## src/rtl/uart_tx_packet_framer.sv

```systemverilog
// ---------------------------------------------------------------------------
// uart_tx_packet_framer
// Producer-side packet framer for the framed UART TX wrapper (head/tail/
// length-FIFO variant), fifo_uart_tx_clk domain. Wraps a payload byte stream
// as HEAD(2) LEN(2) PAYLOAD(L) [CSUM(1)] TAIL(2), one byte per cycle, and
// drives the wrapper's start/end strobes plus its wren/wren_r1 pair so the
// wrapper's length FIFO counts exactly the frame's byte total.
//
// Build option:
//   UART_FRAMER_CHECKSUM_EN  defined   -> 8-bit checksum byte after payload
//                            undefined -> TAIL follows the payload directly
//
// Ports:
//   fifo_uart_tx_clk        in   clock
//   rst_n_i                 in   async active-low reset
//   pkt_start_i             in   frame request strobe, samples pkt_len_i
//   pkt_len_i[15:0]         in   payload length L (1..MAX_LEN)
//   s_data_i[7:0]           in   payload byte
//   s_valid_i               in   payload byte valid
//   s_ready_o               out  payload byte accepted when valid&ready
//   fifo_uart_tx_prog_full  in   wrapper FIFO back-pressure
//   uart_tx_wren_start      out  frame-start strobe
//   fifo_uart_tx_wren       out  byte-emit pulse (counted by the wrapper)
//   fifo_uart_tx_wren_r1    out  wren delayed one cycle (data write)
//   fifo_uart_tx_data[7:0]  out  byte aligned with fifo_uart_tx_wren_r1
//   uart_tx_wren_end        out  frame-end strobe, with the last wren_r1
//   busy_o                  out  frame in progress
//   err_len_o               out  start rejected because of an illegal length
// ---------------------------------------------------------------------------
module uart_tx_packet_framer #(
   parameter logic [15:0] HEAD_WORD = 16'hEB90,
   parameter logic [15:0] TAIL_WORD = 16'h0D0A,
   parameter int unsigned MAX_LEN   = 1024
) (
   input  logic        fifo_uart_tx_clk,
   input  logic        rst_n_i,
   input  logic        pkt_start_i,
   input  logic [15:0] pkt_len_i,
   input  logic [7:0]  s_data_i,
   input  logic        s_valid_i,
   output logic        s_ready_o,
   input  logic        fifo_uart_tx_prog_full,
   output logic        uart_tx_wren_start,
   output logic        fifo_uart_tx_wren,
   output logic        fifo_uart_tx_wren_r1,
   output logic [7:0]  fifo_uart_tx_data,
   output logic        uart_tx_wren_end,
   output logic        busy_o,
   output logic        err_len_o
);

   localparam int unsigned LEN_W  = 16;
   localparam int unsigned BYTE_W = 8;

   typedef enum logic [3:0] {
      ST_IDLE,
      ST_START,
      ST_HEAD0,
      ST_HEAD1,
      ST_LEN0,
      ST_LEN1,
      ST_PAY,
`ifdef UART_FRAMER_CHECKSUM_EN
      ST_CSUM,
`endif
      ST_TAIL0,
      ST_TAIL1,
      ST_END
   } state_t;

   state_t              state_q;
   logic [LEN_W-1:0]    len_q;
   logic [LEN_W-1:0]    cnt_q;
   logic [BYTE_W-1:0]   stage_q;
   logic [BYTE_W-1:0]   data_q;
   logic                wren_q;
   logic                wren_r1_q;
   logic                start_q;
   logic                end_q;
   logic                busy_q;
   logic                err_q;
`ifdef UART_FRAMER_CHECKSUM_EN
   logic [BYTE_W-1:0]   csum_q;
`endif

   logic                len_ok_c;
   logic                ready_c;
   logic                pay_acc_c;
   logic                last_pay_c;
   logic                emit_c;
   logic [BYTE_W-1:0]   byte_c;
   state_t              after_pay_c;

   // Length legality, payload handshake and the byte offered in each state
   always_comb begin
      len_ok_c    = 1'b0;
      ready_c     = 1'b0;
      pay_acc_c   = 1'b0;
      last_pay_c  = 1'b0;
      emit_c      = 1'b0;
      byte_c      = '0;
      after_pay_c = ST_TAIL0;

      len_ok_c   = (pkt_len_i != '0) && (pkt_len_i <= LEN_W'(MAX_LEN));
      ready_c    = (state_q == ST_PAY) && !fifo_uart_tx_prog_full;
      pay_acc_c  = ready_c && s_valid_i;
      // Leaving PAY on the L-th accept keeps ready low once the count reaches L
      last_pay_c = (cnt_q == (len_q - LEN_W'(1)));
`ifdef UART_FRAMER_CHECKSUM_EN
      after_pay_c = ST_CSUM;
`endif

      case (state_q)
         ST_HEAD0: begin byte_c = HEAD_WORD[15:8]; emit_c = !fifo_uart_tx_prog_full; end
         ST_HEAD1: begin byte_c = HEAD_WORD[7:0];  emit_c = !fifo_uart_tx_prog_full; end
         ST_LEN0:  begin byte_c = len_q[15:8];     emit_c = !fifo_uart_tx_prog_full; end
         ST_LEN1:  begin byte_c = len_q[7:0];      emit_c = !fifo_uart_tx_prog_full; end
         ST_PAY:   begin byte_c = s_data_i;        emit_c = pay_acc_c;               end
`ifdef UART_FRAMER_CHECKSUM_EN
         ST_CSUM:  begin byte_c = csum_q;          emit_c = !fifo_uart_tx_prog_full; end
`endif
         ST_TAIL0: begin byte_c = TAIL_WORD[15:8]; emit_c = !fifo_uart_tx_prog_full; end
         ST_TAIL1: begin byte_c = TAIL_WORD[7:0];  emit_c = !fifo_uart_tx_prog_full; end
         default:  begin byte_c = '0;              emit_c = 1'b0;                    end
      endcase
   end

   // Frame sequencer, emit pipeline (stage -> wren -> wren_r1/data) and strobes
   always_ff @(posedge fifo_uart_tx_clk or negedge rst_n_i) begin
      if (!rst_n_i) begin
         state_q   <= ST_IDLE;
         len_q     <= '0;
         cnt_q     <= '0;
         stage_q   <= '0;
         data_q    <= '0;
         wren_q    <= 1'b0;
         wren_r1_q <= 1'b0;
         start_q   <= 1'b0;
         end_q     <= 1'b0;
         busy_q    <= 1'b0;
         err_q     <= 1'b0;
`ifdef UART_FRAMER_CHECKSUM_EN
         csum_q    <= '0;
`endif
      end else begin
         start_q   <= 1'b0;
         end_q     <= 1'b0;
         err_q     <= 1'b0;
         wren_q    <= emit_c;
         wren_r1_q <= wren_q;
         if (emit_c) begin
            stage_q <= byte_c;
         end
         if (wren_q) begin
            data_q <= stage_q;
         end

         case (state_q)
            ST_IDLE: begin
               if (pkt_start_i) begin
                  if (len_ok_c) begin
                     len_q   <= pkt_len_i;
                     cnt_q   <= '0;
                     busy_q  <= 1'b1;
                     state_q <= ST_START;
`ifdef UART_FRAMER_CHECKSUM_EN
                     csum_q  <= pkt_len_i[15:8] + pkt_len_i[7:0];
`endif
                  end else begin
                     err_q <= 1'b1;
                  end
               end
            end
            // Start strobe lands one cycle ahead of the first possible wren
            ST_START: begin
               start_q <= 1'b1;
               state_q <= ST_HEAD0;
            end
            ST_HEAD0: if (emit_c) state_q <= ST_HEAD1;
            ST_HEAD1: if (emit_c) state_q <= ST_LEN0;
            ST_LEN0:  if (emit_c) state_q <= ST_LEN1;
            ST_LEN1:  if (emit_c) state_q <= ST_PAY;
            ST_PAY: begin
               if (pay_acc_c) begin
                  cnt_q <= cnt_q + LEN_W'(1);
`ifdef UART_FRAMER_CHECKSUM_EN
                  csum_q <= csum_q + s_data_i;
`endif
                  if (last_pay_c) begin
                     state_q <= after_pay_c;
                  end
               end
            end
`ifdef UART_FRAMER_CHECKSUM_EN
            ST_CSUM:  if (emit_c) state_q <= ST_TAIL0;
`endif
            ST_TAIL0: if (emit_c) state_q <= ST_TAIL1;
            ST_TAIL1: if (emit_c) state_q <= ST_END;
            // Last byte's wren is live here, so end_q rises with its wren_r1
            ST_END: begin
               end_q   <= 1'b1;
               busy_q  <= 1'b0;
               state_q <= ST_IDLE;
            end
            default: state_q <= ST_IDLE;
         endcase
      end
   end

   assign s_ready_o            = ready_c;
   assign uart_tx_wren_start   = start_q;
   assign fifo_uart_tx_wren    = wren_q;
   assign fifo_uart_tx_wren_r1 = wren_r1_q;
   assign fifo_uart_tx_data    = data_q;
   assign uart_tx_wren_end     = end_q;
   assign busy_o               = busy_q;
   assign err_len_o            = err_q;

endmodule

```

## config.mk

```make
export PLATFORM = ihp-sg13g2
export DESIGN_NAME = uart_tx_packet_framer
export DESIGN_NICKNAME = d
export VERILOG_FILES = /design/src/rtl/uart_tx_packet_framer.sv
export SDC_FILE = /design/constraint.sdc
export NUM_CORES = 1
export LEC_CHECK = 0
export BUFFER_PORTS_ARGS = -buffer_cell sg13g2_buf_2
export CORE_ASPECT_RATIO = 0.5
export CORE_MARGIN = 20
export CORE_UTILIZATION = 35
export CTS_BUF_LIST = sg13g2_buf_8
export DETAILED_ROUTE_END_ITERATION = 7
export GPL_TIMING_DRIVEN = 1
export PLACE_DENSITY = 0.5
export SLEW_MARGIN = 40
export SYNTH_ARGS = -nofsm -noshare
export SYNTH_HDL_FRONTEND = slang
export SYNTH_SLANG_ARGS = --single-unit
```

## constraint.sdc

```tcl
create_clock -name fifo_uart_tx_clk -period 2.3 [get_ports fifo_uart_tx_clk]
set_clock_uncertainty 0.2 [all_clocks]
set_input_delay 0.46 -clock fifo_uart_tx_clk [delete_from_list [all_inputs] [get_ports fifo_uart_tx_clk]]
set_output_delay 0.46 -clock fifo_uart_tx_clk [all_outputs]
set_load 0.005 [all_outputs]
```

==> results of run 1 <==
placed cells by master (no fill, tap or decap), types with 3 or more instances in the layout:
cell type / instances
a221oi_1: 5
inv_1: 19
mux2_1: 38
xor2_1: 5
nand2_1: 21
nor2_1: 35
nand3_1: 14
buf_1: 30
or2_1: 3
nand3b_1: 5
nand2b_1: 11
xnor2_1: 11
and2_1: 9
or4_1: 4
buf_8: 17
nor2b_1: 10
nor3_1: 14
a21o_1: 3
dfrbpq_1: 58
or3_1: 3
a21oi_1: 12
buf_2: 44
a22oi_1: 4
nand4_1: 8
nor4_1: 9
o21ai_1: 38
synth_stat cells:
| cell | n |
|---|---|
| xor2_1 | 5 |
| inv_1 | 13 |
| or2_1 | 3 |
| nand4_1 | 8 |
| or4_1 | 4 |
| a221oi_1 | 5 |
| nand3b_1 | 5 |
| a21o_1 | 3 |
| buf_4 | 3 |
| xnor2_1 | 11 |
| and3_1 | 2 |
| nor3_2 | 2 |
| nor2b_2 | 1 |
| a22oi_1 | 4 |
| or3_1 | 3 |
| nand3_1 | 14 |
| mux2_1 | 38 |
| buf_8 | 2 |
| nor3_1 | 14 |
| nand2_1 | 21 |
| buf_2 | 7 |
| and2_1 | 9 |
| nor2_1 | 35 |
| nor4_1 | 9 |
| buf_1 | 6 |
| nor4_2 | 1 |
| nand2b_1 | 11 |
| a21oi_1 | 12 |
| and4_1 | 2 |
| dfrbpq_1 | 58 |
| nor2b_1 | 10 |
| o21ai_1 | 38 |
| a21oi_2 | 1 |
| mux2_2 | 2 |
layout make-up:
type                    instances  area [um2]
clock buffers                  17       401.0
flip-flops and latches         58        2841
inverters                      13       70.76
multi-input cells             273        3010
repair buffers                 74       616.9
fillers                      1039        9967
clock inverters                 6       32.66
state kept, by name, indices dropped and copies added, names as in the netlist, 4 cells and up:
register and count:
len_q 16, fifo_uart_tx_data 8, state_q 4, cnt_q 16, stage_q 8
layer usage:
metal	part of all wire	vias up	global-route usage
Metal5	0	-	0
Metal4	0.014	0	0
Metal3	0.44	36	0.09107
Metal2	0.54	1276	0.1370
Metal1	-	1491	-
kinds of logic after synthesis:
family | count (synthesis) | synth area share
simple gates | 154 | 0.2330
compound gates | 63 | 0.1017
mux | 40 | 0.1192
flops | 58 | 0.4643
xor+xnor | 16 | 0.03795
buf+inv | 31 | 0.04388
power breakdown:
part / internal, mW / switching [mW]
logic: 0.439 / 0.440
clock network: 0.544 / 0.300
registers: 1.70 / 0.125
total: 2.68 / 0.865
final timing paths:
path | to | slack (ps) | depth (start not counted)
min reg2reg | fifo_uart_tx_data[0]$_DFFE_PN0P_ | 110 | 1
min in group asynchronous | cnt_q[14]$_DFFE_PN0P_ | 270 | 1
max in group asynchronous | len_q[1]$_DFFE_PN0P_ | 1080 | 3
max reg2reg | cnt_q[9]$_DFFE_PN0P_ | 510 | 7
max | len_q[7]$_DFFE_PN0P_ | 420 | 7
min | fifo_uart_tx_data[0]$_DFFE_PN0P_ | 110 | 1
==> metrics.csv, run 1 <==
stage,metric,value,unit
outcome,outcome,"complete, but fails checks",
outcome,failing checks,fanout limit,
timing,PnR worst setup slack,423.9,ps
placement,setup slack at placement,166.3,ps
global_route,vias in the first global route,2897,
synth,Syn Nets,391,
synth,cell taking the most area after synthesis,dfrbpq_1,
drt,Metal4 WL,174,um
drt,Post-route DRC,0,
global_route,total grt overflow,0,
critical_path,Setup Crit Path Kind,in2reg,
clock_tree,Skew-Pair Late Insertion Delay,230,ps
synth,Mapped Cells,362,
clock_tree,hold buffer count at cts,0,
critical_path,cell chain of the critical path,"buf_2, or4_1, nor4_1, mux2_1, nor2_1, buf_1, mux2_1",
die,Die ar.,30310,um2
clock_tree,number of H-tree levels,4,
synth,Yosys top cell area share,0.4643,
drt,wl on Metal2,6.662,mm
job,Max Cap Viol,0,
clock_tree,Max Root-Sink Buffers,2,
critical_path,Worst setup SP type,input port,
timing,Fin Hold WS,112.9,ps
power,Pwr Density,509.2,nW/um2
timing,Setup TNS,0,ps
timing,Final Setup Violations,0,
placement,Port-buffer cells,43,
finish,n_diodes,0,
drt,final WL,12.25,mm
critical_path,Crit path buffers/inverters,2,
die,Core ar.,16940,um2
synth,register bit count reported by yosys,58,
power,Leak,660.6,nW
hold_path,hold_sp,fifo_uart_tx_data[0]$_DFFE_PN0P_,
placement,GP Congestion,0.4578,
critical_path,Crit path max-delay family,simple AND/OR/NAND/NOR gates,
synth,area of the mapped netlist,6120,um2
global_route,first-pass GRT wire length,19.10,mm
finish,Final Core Density,0.4116,
timing,Slew @ Worst Pin,296.3,ps
finish,Layout Cells excl Fill,441,
global_route,initial antenna violation count,0,
die,Die W,227.0,um
critical_path,Worst Path Max Fanout,8,
finish,share of cells above drive strength 1,0.1542,
timing,minimum clock period after layout,1876,ps
drt,vias,2803,
timing,Slew HR,0.8818,
drt,DR pass1 iterations,4,
critical_path,WP data arrival,1770,ps
placement,placed cell area,6539,um2
timing,Final Hold Vio Count,0,
finish,Finished Cell Area,6973,um2
finish,Nets,466,
die,Tapcells,0,
drt,Metal3 routed WL,5.409,mm
drt,Initial DRC Count,142,
hold_path,Worst Hold Class,reg2reg,
synth,"Seq/Total Area, Yosys",0.4643,
placement,hpwl dp,9.521,mm
global_route,largest net degree at the start of global routing,17,
critical_path,Crit-path slowest cell,nor4_1,
clock_tree,CTS Buf Count,17,
critical_path,required time of the worst setup path,2200,ps
critical_path,RR Startpoint,state_q[2]$_DFFE_PN0P_,
timing,pins over their fanout limit,1,
clock_tree,clk root buf,buf_8,
die,row count,24,
critical_path,Worst Setup End Kind,flop,
synth,Syn. warnings,1,
drt,DR WL/cell,27.77,um
drt,via density per instance,6.356,
critical_path,Crit. Startpoint,pkt_len_i[4],
timing,final period utilization,0.8157,
synth,synthesized area per cell,16.91,um2
clock_tree,post-CTS setup buffers,0,
drt,antenna-violating nets left,0,
critical_path,most frequent CP cell,mux2_1,
synth,Netlist cell types,34,
power,power consumption,3.551,mW
die,Starting Density,0.3613,
clock_tree,TritonCTS clock tree,done,
synth,largest cells by area after synthesis,"dfrbpq_1, mux2_1, o21ai_1",
clock_tree,CTS Sinks,58,
finish,area growth from synthesis to layout,13.93,%
clock_tree,CTS resizes,0,
placement,placed cell count,418,
timing,maximum clock frequency,533.0,MHz
power,worst vdd ir,6.348,mV
die,IO Pins,44,
clock_tree,"Reg clk slew, reported paths",30,ps
global_route,Overall Global Routing Usage,0.05562,
timing,Slew Limit Fails,0,
critical_path,max incr delay on CP,270,ps
die,Die Y,133.5,um
timing,unrepaired setup endpoints after global routing,false,
Power figures use the tool's default switching activity.
==> run 2: changes to the inputs <==
==> constraint.sdc (replaced) <==
create_clock -name fifo_uart_tx_clk -period 1.8 [get_ports fifo_uart_tx_clk]
set_clock_uncertainty 0.2 [all_clocks]
set_input_delay 0.36 -clock fifo_uart_tx_clk [delete_from_list [all_inputs] [get_ports fifo_uart_tx_clk]]
set_output_delay 0.36 -clock fifo_uart_tx_clk [all_outputs]
set_load 0.005 [all_outputs]
==> metrics.csv, run 2 (synthesized netlist as in run 1, its figures left out) <==
stage,metric,value,unit,change
outcome,outcome,"complete, but fails checks",,
outcome,failing checks,fanout limit,,
critical_path,Worst Setup End Kind,flop,,
drt,final WL,12.52,mm,+2.2%
die,Die ar.,30310,um2,unchanged
drt,vias,2938,,+4.8%
hold_path,Hold EP,busy_o$_DFFE_PN0P_,,
finish,"most common cell after layout, fill and taps aside",dfrbpq_1,,
critical_path,Worst setup SP type,flop,,
critical_path,WP data arrival,1530,ps,-240 ps
clock_tree,hold buffer count at cts,0,,unchanged
global_route,first-pass GRT wire length,19.80,mm,+3.7%
clock_tree,CTS Sinks,58,,unchanged
critical_path,cell chain of the critical path,"nand2b_1, nand2b_2, nor3_2, buf_2, buf_1, nand3_1, o21ai_1",,
critical_path,Setup Crit Path Kind,reg2reg,,
timing,Final Setup Violations,0,,unchanged
hold_path,Worst Hold Class,reg2reg,,
global_route,Overall Global Routing Usage,0.05798,,+0.002357
clock_tree,post-CTS setup buffers,0,,unchanged
placement,placed cell count,444,,+6.2%
critical_path,worst r2r dst,cnt_q[2]$_DFFE_PN0P_,,
timing,unrepaired setup endpoints after global routing,false,,
hold_path,hold_sp,busy_o$_DFFE_PN0P_,,
drt,via density per instance,6.291,,-1.0%
placement,hpwl dp,9.793,mm,+2.9%
clock_tree,Skew-Pair Late Insertion Delay,230,ps,about the same
critical_path,max incr delay on CP,230,ps,-40 ps
global_route,initial antenna violation count,0,,unchanged
placement,GP Congestion,0.4580,,about the same
die,row count,24,,unchanged
clock_tree,CTS resizes,0,,unchanged
clock_tree,number of H-tree levels,4,,unchanged
clock_tree,CTS Buf Count,17,,unchanged
die,Die W,227.0,um,unchanged
finish,Layout Cells excl Fill,467,,+5.9%
finish,n_diodes,0,,unchanged
placement,setup slack at placement,-76.75,ps,-243.0 ps
hold_path,WHS Path Cells,2,,+1
critical_path,Crit-path slowest cell,dfrbpq_1,,
global_route,largest net degree at the start of global routing,17,,unchanged
timing,final period utilization,0.9070,,
power,Leak,641.8,nW,-2.9%
timing,pins over their fanout limit,1,,unchanged
critical_path,Worst Path Max Fanout,7,,-1
global_route,vias in the first global route,3085,,+6.5%
clock_tree,clk root buf,buf_8,,
job,Max Cap Viol,0,,unchanged
finish,share of cells above drive strength 1,0.1670,,+0.01283
drt,Initial DRC Count,170,,+20%
clock_tree,Max Root-Sink Buffers,2,,unchanged
drt,Post-route DRC,0,,unchanged
drt,DR pass1 iterations,4,,unchanged
finish,Top Registers,"cnt_q (16), len_q (16)",,
die,Core ar.,16940,um2,unchanged
critical_path,Worst R2R Setup Slack,170,ps,-340 ps
timing,Slew Limit Fails,0,,unchanged
timing,Final Hold Vio Count,0,,unchanged
finish,"commonest non-fill, non-tap cells in the layout","dfrbpq_1, buf_2, buf_1",,
placement,Port-buffer cells,43,,unchanged
critical_path,required time of the worst setup path,1690,ps,-510 ps
power,worst vdd ir,7.871,mV,+24%
finish,Nets,492,,+5.6%
global_route,total grt overflow,0,,unchanged
timing,minimum clock period after layout,1633,ps,
critical_path,RR Startpoint,state_q[3]$_DFFE_PN0P_,,
drt,antenna-violating nets left,0,,unchanged
timing,maximum clock frequency,612.5,MHz,
timing,PnR worst setup slack,167.4,ps,-256.5 ps
clock_tree,"Reg clk slew, reported paths",30,ps,about the same
timing,Slew HR,0.8985,,+0.01664
finish,area growth from synthesis to layout,18.29,%,
die,Tapcells,0,,unchanged
timing,Slew @ Worst Pin,254.6,ps,-41.73 ps
critical_path,R2R cell count,7,,unchanged
power,Pwr Density,637.0,nW/um2,+25%
die,IO Pins,44,,unchanged
clock_tree,TritonCTS clock tree,done,,
die,Starting Density,0.3613,,unchanged
drt,DR WL/cell,26.80,um,-3.5%
die,Die Y,133.5,um,unchanged
[run 2: cell types whose count changed in the layout (fill, tap and decap cells not counted)]
cell	delta
buf_1	+17
buf_2	+6
buf_16	+1
buf_4	+1
buf_8	+1
nand2b_1	-1
nand2b_2	+1
[run 2: per-stage QoR]
step | util | power [mW] | hold WS [ps] | TNS [ps] | instance area, um2
5_1_grt | 0.4274 | 4.855 | 112.2 | 0 | 7239
6_report | 0.4274 | 4.611 | 112.4 | 0 | 7239
2_1_floorplan | - | 3.144 | 7.833 | 0 | 6120
3_5_place_dp | 0.4015 | 3.546 | 106.5 | -606.8 | 6800
3_3_place_gp | 0.4015 | 3.516 | 96.87 | -606.7 | 6800
4_1_cts | 0.4271 | 4.645 | 114.9 | 0 | 7234
[run 2: area by class of cell]
type | instances | area [um2]
clock inverters | 6 | 32.66
inverters | 13 | 70.76
flip-flops and latches | 58 | 2841
multi-input cells | 273 | 3016
repair buffers | 100 | 878.2
fillers | 1047 | 9700
clock buffers | 17 | 401.0
[run 2: power breakdown]
group	switching (mW)	internal (mW)
Clock	0.392	0.695
Combinational	0.598	0.605
Sequential	0.146	2.17
[run 2: metal layers]
layer | part of all wire | global-route usage | wire length [um]
Metal4 | 0.015 | 0 | 186
Metal2 | 0.56 | 0.1520 | 6982
Metal5 | 0 | 0 | 0
Metal3 | 0.43 | 0.08791 | 5348
[run 2: critical path: cells and delay by family, from the launching register on]
kind / cells / cell delay, ps
simple gates: 4 / 620
flops: 1 / 230
compound gates: 1 / 100
buf+inv: 2 / 340
[run 2: how the worst max path moves through the flow]
stage,start,endpoint
after floorplan,pkt_len_i[4],len_q[2]$_DFFE_PN0P_
after global placement,pkt_len_i[4],len_q[3]$_DFFE_PN0P_
after detailed placement,pkt_len_i[4],len_q[1]$_DFFE_PN0P_
after CTS,state_q[3]$_DFFE_PN0P_,cnt_q[2]$_DFFE_PN0P_
after global routing,state_q[3]$_DFFE_PN0P_,cnt_q[2]$_DFFE_PN0P_
final,state_q[3]$_DFFE_PN0P_,cnt_q[2]$_DFFE_PN0P_
